## src/rtl/disp_pkg.sv

```systemverilog
// Shared types for the display arbiter: FSM state encoding, display modes,
// the idle display word and the owner-selection helper.
package disp_pkg;

   typedef enum logic [1:0] {
      ST_IDLE   = 2'd0,
      ST_OWN_A  = 2'd1,
      ST_OWN_B  = 2'd2,
      ST_SWITCH = 2'd3
   } disp_state_t;

   typedef enum logic {
      OWNER_A = 1'b0,
      OWNER_B = 1'b1
   } owner_t;

   localparam logic [1:0] MODE_HEX = 2'b00;
   localparam logic [1:0] MODE_OCT = 2'b01;
   localparam logic [1:0] MODE_DEC = 2'b10;

   typedef struct packed {
      logic [15:0] digits;
      logic [3:0]  dp;
      logic [1:0]  mode;
   } disp_word_t;

   localparam disp_word_t IDLE_PATTERN = '{digits: 16'h0000, dp: 4'b0000, mode: MODE_HEX};

   // Contention goes to whichever client did not own the display last.
   function automatic disp_state_t pick_owner(logic ra, logic rb, owner_t last);
      if (ra && rb) return (last == OWNER_B) ? ST_OWN_A : ST_OWN_B;
      if (ra) return ST_OWN_A;
      if (rb) return ST_OWN_B;
      return ST_IDLE;
   endfunction

endpackage

```

## src/rtl/disp_scan_prescaler.sv

```systemverilog
// Scan-tick prescaler: counts 0..SCAN_DIV-1 and flags the terminal count
// as a one-cycle clkenable.
module disp_scan_prescaler #(
   parameter int unsigned SCAN_DIV = 50000
) (
   input  logic clock,
   input  logic areset,
   output logic clkenable
);

   localparam int unsigned CW = (SCAN_DIV > 2) ? $clog2(SCAN_DIV) : 1;
   localparam logic [CW-1:0] LAST = CW'(SCAN_DIV - 1);

   logic [CW-1:0] cnt;

   always_ff @(posedge clock or negedge areset) begin
      if (!areset)          cnt <= '0;
      else if (cnt == LAST) cnt <= '0;
      else                  cnt <= cnt + CW'(1);
   end

   assign clkenable = (cnt == LAST);

endmodule

```

## src/rtl/disp_arbiter.sv

```systemverilog
// Two-client display arbiter with minimum hold and registered display path.
// Optional ownership timeout with re-request lockout: DISP_ARB_TIMEOUT_EN.
module disp_arbiter
   import disp_pkg::*;
#(
   parameter int unsigned SCAN_DIV      = 50000,
   parameter int unsigned HOLD_TICKS    = 16,
   parameter int unsigned TIMEOUT_TICKS = 4096
) (
   input  logic        clock,
   input  logic        areset,
   input  logic        req_a,
   input  logic        req_b,
   input  logic [15:0] data_a,
   input  logic [15:0] data_b,
   input  logic [3:0]  dpin_a,
   input  logic [3:0]  dpin_b,
   input  logic [1:0]  mode_a,
   input  logic [1:0]  mode_b,
   output logic        gnt_a,
   output logic        gnt_b,
   output logic [3:0]  d3,
   output logic [3:0]  d2,
   output logic [3:0]  d1,
   output logic [3:0]  d0,
   output logic        dp3,
   output logic        dp2,
   output logic        dp1,
   output logic        dp0,
   output logic [1:0]  mode,
   output logic        clkenable,
   output disp_state_t dbg_state
);

   localparam int unsigned HW = (HOLD_TICKS > 1) ? $clog2(HOLD_TICKS + 1) : 1;
   localparam logic [HW-1:0] HOLD_MAX = HW'(HOLD_TICKS);

   disp_state_t   state, nxt;
   owner_t        last_owner;
   logic [HW-1:0] hold_cnt;
   disp_word_t    disp;
   logic          eff_a, eff_b, timeout_hit;
   logic          owning;

   disp_scan_prescaler #(.SCAN_DIV(SCAN_DIV)) u_prescaler (
      .clock     (clock),
      .areset    (areset),
      .clkenable (clkenable)
   );

   assign owning = (state == ST_OWN_A) || (state == ST_OWN_B);

`ifdef DISP_ARB_TIMEOUT_EN
   localparam int unsigned TW = (TIMEOUT_TICKS > 1) ? $clog2(TIMEOUT_TICKS + 1) : 1;
   localparam logic [TW-1:0] TO_MAX = TW'(TIMEOUT_TICKS);

   logic [TW-1:0] to_cnt;
   logic          lock_a, lock_b;

   // A timed-out client stays locked out until its req is seen low once.
   always_ff @(posedge clock or negedge areset) begin
      if (!areset) begin
         to_cnt <= '0;
         lock_a <= 1'b0;
         lock_b <= 1'b0;
      end else begin
         if (!owning)                                 to_cnt <= '0;
         else if (clkenable && (to_cnt != TO_MAX))    to_cnt <= to_cnt + TW'(1);
         if (!req_a)                                  lock_a <= 1'b0;
         else if ((state == ST_OWN_A) && timeout_hit) lock_a <= 1'b1;
         if (!req_b)                                  lock_b <= 1'b0;
         else if ((state == ST_OWN_B) && timeout_hit) lock_b <= 1'b1;
      end
   end

   assign eff_a       = req_a & ~lock_a;
   assign eff_b       = req_b & ~lock_b;
   assign timeout_hit = (to_cnt == TO_MAX);
`else
   assign eff_a       = req_a;
   assign eff_b       = req_b;
   assign timeout_hit = 1'b0;
`endif

   always_comb begin
      nxt = state;
      case (state)
         ST_IDLE, ST_SWITCH: nxt = pick_owner(eff_a, eff_b, last_owner);
         ST_OWN_A: if (!req_a || timeout_hit || (eff_b && (hold_cnt == HOLD_MAX))) nxt = ST_SWITCH;
         ST_OWN_B: if (!req_b || timeout_hit || (eff_a && (hold_cnt == HOLD_MAX))) nxt = ST_SWITCH;
         default:  nxt = ST_IDLE;
      endcase
   end

   always_ff @(posedge clock or negedge areset) begin
      if (!areset) begin
         state      <= ST_IDLE;
         last_owner <= OWNER_B;
         hold_cnt   <= '0;
         gnt_a      <= 1'b0;
         gnt_b      <= 1'b0;
         disp       <= IDLE_PATTERN;
      end else begin
         state <= nxt;
         gnt_a <= (nxt == ST_OWN_A);
         gnt_b <= (nxt == ST_OWN_B);
         if ((state == ST_OWN_A) && (nxt == ST_SWITCH)) last_owner <= OWNER_A;
         if ((state == ST_OWN_B) && (nxt == ST_SWITCH)) last_owner <= OWNER_B;
         if (!owning)                                    hold_cnt <= '0;
         else if (clkenable && (hold_cnt != HOLD_MAX))   hold_cnt <= hold_cnt + HW'(1);
         // SWITCH and the IDLE->OWN edge keep the last word; only a return to IDLE blanks it.
         case (state)
            ST_OWN_A: disp <= '{digits: data_a, dp: dpin_a, mode: mode_a};
            ST_OWN_B: disp <= '{digits: data_b, dp: dpin_b, mode: mode_b};
            default:  if (nxt == ST_IDLE) disp <= IDLE_PATTERN;
         endcase
      end
   end

   assign {d3, d2, d1, d0}     = disp.digits;
   assign {dp3, dp2, dp1, dp0} = disp.dp;
   assign mode                 = disp.mode;
   assign dbg_state            = state;

endmodule

```

## config.mk

```make
export PLATFORM = ihp-sg13g2
export DESIGN_NAME = disp_arbiter
export DESIGN_NICKNAME = d
export VERILOG_FILES = /design/src/rtl/disp_pkg.sv /design/src/rtl/disp_scan_prescaler.sv /design/src/rtl/disp_arbiter.sv
export SDC_FILE = /design/constraint.sdc
export NUM_CORES = 1
export LEC_CHECK = 0
export BUFFER_PORTS_ARGS = -buffer_cell sg13g2_buf_4
export CAP_MARGIN = 20
export CORE_MARGIN = 20
export CORE_UTILIZATION = 35
export CTS_BUF_LIST = sg13g2_buf_4
export CTS_CLUSTER_SIZE = 5
export DETAILED_ROUTE_END_ITERATION = 6
export PLACE_DENSITY = 0.59
export SYNTH_ARGS = -nofsm -noshare
export SYNTH_HDL_FRONTEND = slang
export SYNTH_SLANG_ARGS = --single-unit
```

## constraint.sdc

```tcl
create_clock -name clock -period 1.7 [get_ports clock]
set_input_delay 0.34 -clock clock [delete_from_list [all_inputs] [get_ports clock]]
set_output_delay 0.34 -clock clock [all_outputs]
set_load 0.005 [all_outputs]
```

==> metrics.cfg, run 1 <==
[route]
vias = 1828
wl_per_cell_um = 25.50
dr.pass1.iters = 4
via_per_inst = 5.659
finalWirelength_um = 8236
drt_first_iter_violations = 124
drc = 0
detail-route-antenna-nets = 0

[sta]
setup_slack_ns = 0.1343
finalCriticalPeriod_ns = 1.566
post-route-period-util_pct = 92.10
rsz0062_at_grt = no
drv_fanout = 0
slew_violations = 0
fin_skew_ns = 0.004748
setup_viol = 0
hold_viol_final = 0
tightest_slew_ns = 0.3656
fin_setup_tns_ns = 0
fmax_mhz = 638.7
max-slew-margin-rel_pct = 85.42

[layout]
syn_to_final_growth_pct = 31.14
layout-drive-gt1-share_pct = 27.24
nets = 373
diodes = 0

[flow_run]
max_cap_viol_count = 0

[global_route]
track_usage_pct = 5.231
grt_pass1_wl_um = 12530
grt_max_degree = 9
antenna_found_initial = 0
grt_overflow = 0
grt_pass1_vias = 1975

[min_path]
hold_depth = 1
worstHoldStart = u_prescaler.cnt[3]
whs_endpoint = u_prescaler.cnt[3]
hold_class = flip-flop to flip-flop

[place]
finalWeightedCongestion = 0.5644
post-dp-hpwl_um = 6826
dp_worst_setup_slack_ns = 0.3707
portBuffers = 74

[synth]
synth_area_leaders = dfrbpq_1, o21ai_1, a22oi_1, inv_1, xnor2_1
synthTopCellsByCount = dfrbpq_1, inv_1, o21ai_1, a22oi_1, nor2_1
ys_seq_elements = 48
netlist_area_mm2 = 0.004073
syn_area_per_cell_um2 = 17.79
synth_warnings = 1
yosys.area.top_type = dfrbpq_1
syn_inst = 229
synth_flop_cell = dfrbpq_1
synth_top_area_share_pct = 57.74
yosysMostFrequentCell = dfrbpq_1
mappedNetlistNets = 277
netlist-cell-type-count = 26
ys_seq_area_share_pct = 57.74

[setup_path]
timing.rr.start = dbg_state[1]
cp.required_ns = 1.36
worstSetupPathType = flip-flop to output port
worstRegToRegCells = 6
crit_path_start = u_prescaler.cnt[0]
setup.worst_path.end_class = output port
r2r_slack_ns = 0.37
crit_arrival_ns = 1.23
crit_fanout = 8
worst_setup_path_start_kind = flip-flop
timing.rr.end = dp3

[clocking]
tritoncts = built
clk-insertion-delay-late_ns = 0.22
cts_root_buf = buf_4
h-tree-depth = 3
cts_repair_resize_count = 0
clk_path_buf_depth = 2
clock-sinks = 48
clk_pin_slew_ns = 0.05
hold_buffers = 0
numCtsBuffers = 9
postCtsSetupBuffers = 0

[floorplan]
rows = 27
io_pins = 75
core_area_mm2 = 0.01097
die-area_mm2 = 0.02187
tapCellCount = 0
die_w_um = 147.9
initial_core_util_pct = 37.12
die_h_um = 147.9

[power_and_ir_drop]
p_leak_nw = 388.7
peakVddDrop_mv = 9.389
power.density_mw_per_mm2 = 655.5

[run_status]
status = complete, no violations

## routing by layer
layer / track usage, % / wire [um]
Metal5: 0 / 0
Metal3: 9.877 / 4497
Metal2: 11.14 / 3680
Metal4: 0 / 58
## final cells by class
class / count / area [um2]
Inverter: 32 / 174.2
Clock buffer: 9 / 130.6
Fill cell: 618 / 5632
Multi-Input combinational cell: 138 / 1448
Timing Repair Buffer: 96 / 1237
Sequential cell: 48 / 2351
## report_power, final
part,internal [W],switching [W]
registers,0.00193,0.000106
clock network,0.000195,0.000234
logic,0.000529,0.000502
## metrics by stage
stage	std cells	utilization [%]	total power [W]	hold WS, ns	instance area, um2
after global placement	314	47.49	0.003100	0.2713	5211
after detailed placement	314	47.49	0.003110	0.2774	5211
final	323	48.68	0.003501	0.2851	5342
after global routing	323	48.68	0.003713	0.2700	5342
after floorplan	229	-	0.002505	0.2606	4073
after CTS	323	48.68	0.003545	0.2839	5342
## sequential cells by signal, indices dropped and copies added (netlist names), 2 cells and up
signal,flops
d0,4
hold_cnt,5
mode,2
dbg_state,2
u_prescaler.cnt,16
d2,4
d3,4
d1,4
## worst max-delay path by stage
stage / end / slack, ns
final: clkenable / 0.13
after CTS: clkenable / 0.11
after detailed placement: clkenable / 0.37
after floorplan: clkenable / 0.49
after global placement: clkenable / 0.39
after global routing: clkenable / 0.003
## cell families after synthesis
group                     after synthesis  share of synthesized area [%]
xor gates and xnor gates               14                          4.990
buffers and inverters                  43                          6.727
DFF                                    48                          57.74
muxes                                   4                          1.782
and+or+nand+nor                        61                          14.17
AOI/OAI and AO/OA                      59                          14.59
## critical path, stage by stage (launching register included)
cell and delay, ns:
dfrbpq_1 0.23, nand4_1 0.19, or4_1 0.34, nor2_1 0.12, buf_4 0.12
## placed cells by master (no fill, tap or decap), drive strengths merged, types with 6 or more instances in the layout
master    n
buf     105
dfrbpq   48
inv      32
o21ai    31
a22oi    22
nor2     15
xnor2    11
nand2     8
nor2b     7
nor3      6
Power figures use the tool's default switching activity.
==> run 2, diff against run 1 <==
CORE_ASPECT_RATIO = 0.8   (was default)
==> run 2 against run 1 <==
Compared with the run above: final area down 0.31%; critical endpoint unchanged; combinational power about the same; via count is 0.38% lower; hold slack improved by 0.0072 ns; critical path type unchanged; global-route usage increased by 0.16 points; largest power group unchanged; maximum frequency decreased by 0.27%.
==> metrics.cfg, run 2 (same netlist as run 1, synthesis figures left out) <==
[sta]
fin_skew_ns = 0.005335  ; +0.0005873 ns
tightest_slew_ns = 0.4109  ; +0.04535 ns
rsz0062_at_grt = no
fmax_mhz = 637.0  ; -0.27%
max-slew-margin-rel_pct = 83.61  ; -1.8 points
setup_viol = 0  ; unchanged
drv_fanout = 0  ; unchanged
hold_viol_final = 0  ; unchanged
fin_setup_tns_ns = 0  ; unchanged
post-route-period-util_pct = 92.35  ; +0.25 points
slew_violations = 0  ; unchanged
finalCriticalPeriod_ns = 1.570  ; +0.004202 ns

[setup_path]
crit_fanout = 8  ; unchanged
cp_num_buf_inv = 1  ; unchanged
worstSetupPathType = flip-flop to output port
critical_path.max_stage_delay_ns = 0.33  ; about the same
crit_arrival_ns = 1.23  ; about the same
cp_slowest_cell = or4_1
worst_setup_path_start_kind = flip-flop
crit_chain = nand4_1, or4_1, nor2_1, buf_4
cp.required_ns = 1.36  ; about the same
setup.worst_path.end_class = output port
critPathTopFamily = simple AND/OR/NAND/NOR gates

[power_and_ir_drop]
p_leak_nw = 382.9  ; -1.5%
power.density_mw_per_mm2 = 655.0  ; about the same
peakVddDrop_mv = 12.69  ; +35%

[clocking]
h-tree-depth = 3  ; unchanged
clk_pin_slew_ns = 0.05  ; about the same
cts_root_buf = buf_4
tritoncts = built
clock-sinks = 48  ; unchanged
numCtsBuffers = 9  ; unchanged
postCtsSetupBuffers = 0  ; unchanged
hold_buffers = 0  ; unchanged
clk-insertion-delay-late_ns = 0.23  ; about the same
cts_repair_resize_count = 0  ; unchanged
clk_path_buf_depth = 2  ; unchanged

[layout]
layout.cells.most_common_list = buf_4, dfrbpq_1, inv_1, o21ai_1, a22oi_1
nets = 371  ; -0.54%
syn_to_final_growth_pct = 30.73
fillers = 622  ; +0.65%
largestRegisters = u_prescaler.cnt: 16 flops, hold_cnt: 5 flops
final_common_cell = buf_4
diodes = 0  ; unchanged
final_cell_area_mm2 = 0.005325  ; -0.31%
largest_reg_flops = 16  ; unchanged
top_register = u_prescaler.cnt
layout-drive-gt1-share_pct = 27.10  ; -0.14 points

[route]
detail-route-antenna-nets = 0  ; unchanged
finalWirelength_um = 8407  ; +2.1%
drt_first_iter_violations = 69  ; -44%
wl_per_cell_um = 26.19  ; +2.7%
via_per_inst = 5.673  ; +0.24%
vias = 1821  ; -0.38%
drc = 0  ; unchanged
dr.pass1.iters = 4  ; unchanged

[floorplan]
die_w_um = 160.6  ; +8.6%
initial_core_util_pct = 37.42  ; +0.30 points
die-area_mm2 = 0.02192  ; +0.25%
io_pins = 75  ; unchanged
die_h_um = 136.5  ; -7.7%
tapCellCount = 0  ; unchanged
rows = 24  ; -11%
core_area_mm2 = 0.01089  ; -0.79%

[place]
post-dp-hpwl_um = 6787  ; -0.57%
placed_cell_area_mm2 = 0.005195  ; -0.31%
finalWeightedCongestion = 0.5433  ; -3.7%
portBuffers = 74  ; unchanged

[run_status]
status = complete, no violations

[global_route]
antenna_found_initial = 0  ; unchanged
grt_overflow = 0  ; unchanged
track_usage_pct = 5.386  ; +0.16 points
grt_pass1_vias = 1947  ; -1.4%
grt_max_degree = 9  ; unchanged
grt_pass1_wl_um = 13100  ; +4.5%

[flow_run]
max_cap_viol_count = 0  ; unchanged

[min_path]
hold_class = flip-flop to flip-flop

==> run 2: through the flow <==
step / hold WS [ns] / power [W] / cells / util, % / worst slack [ns]
2_1_floorplan: 0.2606 / 0.002505 / 229 / - / 0.4878
3_3_place_gp: 0.2812 / 0.003095 / 312 / 47.72 / 0.3792
3_5_place_dp: 0.2835 / 0.003103 / 312 / 47.72 / 0.3663
4_1_cts: 0.2917 / 0.003534 / 321 / 48.92 / 0.1008
5_1_grt: 0.2906 / 0.003691 / 321 / 48.92 / 0.01515
6_report: 0.2923 / 0.003488 / 321 / 48.92 / 0.1301
==> run 2: layer usage <==
| metal | vias to the layer above | wire [um] | GRT usage (%) |
|---|---|---|---|
| Metal1 | 1010 | - | - |
| Metal5 | - | 0 | 0 |
| Metal3 | 4 | 3912 | 8.643 |
| Metal2 | 807 | 4483 | 13.59 |
| Metal4 | 0 | 11 | 0 |
==> run 2: worst paths after layout <==
| path | slack (ns) | startpoint | to | depth (start not counted) |
|---|---|---|---|---|
| max in group asynchronous | 0.89 | areset | dp2 | 3 |
| hold reg to reg | 0.29 | u_prescaler.cnt[3] | u_prescaler.cnt[3] | 1 |
| hold / removal | 0.29 | u_prescaler.cnt[3] | u_prescaler.cnt[3] | 1 |
| setup reg to reg | 0.44 | dbg_state[1] | d0[2] | 6 |
| min in group asynchronous | 0.31 | areset | u_prescaler.cnt[12] | 1 |
| setup / recovery | 0.13 | u_prescaler.cnt[0] | clkenable | 4 |
==> run 2: report_power, final <==
part	switching [W]	internal, W	total (W)
registers	0.000108	0.00193	0.00204
clock network	0.000235	0.000195	0.000430
logic	0.000492	0.000524	0.00102
==> run 2: layout make-up <==
class | instances | area, um2 | share of cell area [%]
timing repair buffer | 94 | 1221 | 22.93
multi-input combinational | 138 | 1448 | 27.19
inverter | 32 | 174.2 | 3.271
sequential | 48 | 2351 | 44.16
clock buffer | 9 | 130.6 | 2.453
==> run 3, diff against run 2 <==
CELL_PAD_IN_SITES_DETAIL_PLACEMENT = 0   (was default)
CELL_PAD_IN_SITES_GLOBAL_PLACEMENT = 1   (was default)
PLACE_DENSITY = 0.72   (was 0.59)
==> run 3 against run 2 <==
Compared with the run above: register-to-register slack about the same; non-clock buffer count unchanged; maximum frequency down 0.45%; critical endpoint unchanged; highest routed layer unchanged.
==> metrics.cfg, run 3 (same netlist as run 1, synthesis figures left out) <==
[run_status]
status = complete, no violations

[floorplan]
die_h_um = 136.5  ; unchanged
die-area_mm2 = 0.02192  ; unchanged
initial_core_util_pct = 37.42  ; unchanged
tapCellCount = 0  ; unchanged
die_w_um = 160.6  ; unchanged
io_pins = 75  ; unchanged
core_area_mm2 = 0.01089  ; unchanged
rows = 24  ; unchanged

[sta]
setup_viol = 0  ; unchanged
post-route-period-util_pct = 92.76  ; +0.42 points
drv_fanout = 0  ; unchanged
max-slew-margin-rel_pct = 85.83  ; +2.2 points
setup_slack_ns = 0.1230  ; -0.007078 ns
fmax_mhz = 634.1  ; -0.45%
slew_violations = 0  ; unchanged
tightest_slew_ns = 0.3553  ; -0.05564 ns
finalCriticalPeriod_ns = 1.577  ; +0.007078 ns
hold_viol_final = 0  ; unchanged
fin_setup_tns_ns = 0  ; unchanged
fin_skew_ns = 0.004908  ; -0.0004273 ns
rsz0062_at_grt = no

[route]
drt_first_iter_violations = 118  ; +71%
via_per_inst = 5.841  ; +3.0%
detail-route-antenna-nets = 0  ; unchanged
vias = 1875  ; +3.0%
dr.pass1.iters = 4  ; unchanged
drc = 0  ; unchanged
finalWirelength_um = 8301  ; -1.3%
wl_per_cell_um = 25.86  ; -1.3%

[layout]
final_cell_area_mm2 = 0.005329  ; about the same
largestRegisters = u_prescaler.cnt: 16 flops, hold_cnt: 5 flops
syn_to_final_growth_pct = 30.82  ; about the same
layout.cells.most_common_list = buf_4, dfrbpq_1, inv_1, o21ai_1, a22oi_1
largest_reg_flops = 16  ; unchanged
nets = 371  ; unchanged
final_common_cell = buf_4
diodes = 0  ; unchanged
layout-drive-gt1-share_pct = 27.73  ; +0.62 points
top_register = u_prescaler.cnt

[global_route]
grt_max_degree = 9  ; unchanged
antenna_found_initial = 0  ; unchanged
grt_pass1_vias = 2080  ; +6.8%
grt_overflow = 0  ; unchanged
grt_pass1_wl_um = 13200  ; +0.77%
track_usage_pct = 5.436  ; +0.050 points

[place]
dp_worst_setup_slack_ns = 0.3720  ; +0.005635 ns
placed_cell_area_mm2 = 0.005198  ; about the same
post-dp-hpwl_um = 6718  ; -1.0%
finalWeightedCongestion = 0.5441  ; +0.15%
portBuffers = 74  ; unchanged

[setup_path]
crit_fanout = 8  ; unchanged
timing.rr.end = dp3
worst_setup_path_start_kind = flip-flop
cp.required_ns = 1.36  ; about the same
setup.worst_path.end_class = output port
worstRegToRegCells = 5  ; -1
timing.rr.start = dbg_state[0]
r2r_slack_ns = 0.45  ; about the same
crit_arrival_ns = 1.24  ; about the same
worstSetupPathType = flip-flop to output port

[clocking]
postCtsSetupBuffers = 0  ; unchanged
clk_pin_slew_ns = 0.04  ; about the same
clk_path_buf_depth = 2  ; unchanged
cts_repair_resize_count = 0  ; unchanged
clock-sinks = 48  ; unchanged
clk-insertion-delay-late_ns = 0.23  ; about the same
h-tree-depth = 3  ; unchanged
hold_buffers = 0  ; unchanged
tritoncts = built
numCtsBuffers = 9  ; unchanged
cts_root_buf = buf_4

[min_path]
whs_endpoint = u_prescaler.cnt[3]
worstHoldStart = u_prescaler.cnt[3]
hold_depth = 1  ; unchanged
hold_class = flip-flop to flip-flop

[power_and_ir_drop]
p_leak_nw = 377.5  ; -1.4%
power.density_mw_per_mm2 = 655.4  ; about the same
peakVddDrop_mv = 5.575  ; -56%

[flow_run]
max_cap_viol_count = 0  ; unchanged

[run 3: cell types whose count changed in the layout (fill, tap and decap cells not counted)]
cell,delta
buf_1,-2
buf_2,+2
[run 3: cell type report]
cell class                      count  area, um2
Timing Repair Buffer               94       1225
Sequential cell                    48       2351
Multi-Input combinational cell    138       1448
Fill cell                         647       5558
Clock buffer                        9      130.6
Inverter                           32      174.2
[run 3: how the worst max path moves through the flow]
stage	startpoint	endpoint	slack, ns	depth (start not counted)
5_1_grt	u_prescaler.cnt[0]	clkenable	0.02	4
3_5_place_dp	u_prescaler.cnt[0]	clkenable	0.37	4
3_3_place_gp	u_prescaler.cnt[0]	clkenable	0.42	4
2_1_floorplan	u_prescaler.cnt[0]	clkenable	0.49	5
6_report	u_prescaler.cnt[0]	clkenable	0.12	4
4_1_cts	u_prescaler.cnt[0]	clkenable	0.12	4
[run 3: layer usage]
metal / vias up / share of wire, % / track usage, % / wire [um]
Metal5: - / 0 / 0 / 0
Metal4: 0 / 0.12 / 0 / 10
Metal3: 6 / 50 / 9.859 / 4184
Metal2: 860 / 49 / 12.17 / 4106
Metal1: 1009 / - / - / -
[run 3: where the power goes]
part           switching (W)  internal (W)  total (W)
sequential          0.000107       0.00193    0.00204
combinational       0.000490      0.000523    0.00101
clock               0.000242      0.000195   0.000437
total               0.000840       0.00265    0.00349
[run 3: through the flow]
stage	hold WS, ns	total power (W)	cells	util, %
2_1_floorplan	0.2606	0.002505	229	-
3_3_place_gp	0.2804	0.003093	312	47.75
3_5_place_dp	0.2752	0.003102	312	47.75
4_1_cts	0.2906	0.003541	321	48.95
5_1_grt	0.2958	0.003712	321	48.95
6_report	0.2892	0.003493	321	48.95
[run 3: worst max-delay path, stage by stage (launching register included)]
cell and delay [ns]:
dfrbpq_1 0.23, nand4_1 0.19, or4_1 0.34, nor2_1 0.13
buf_4 0.12
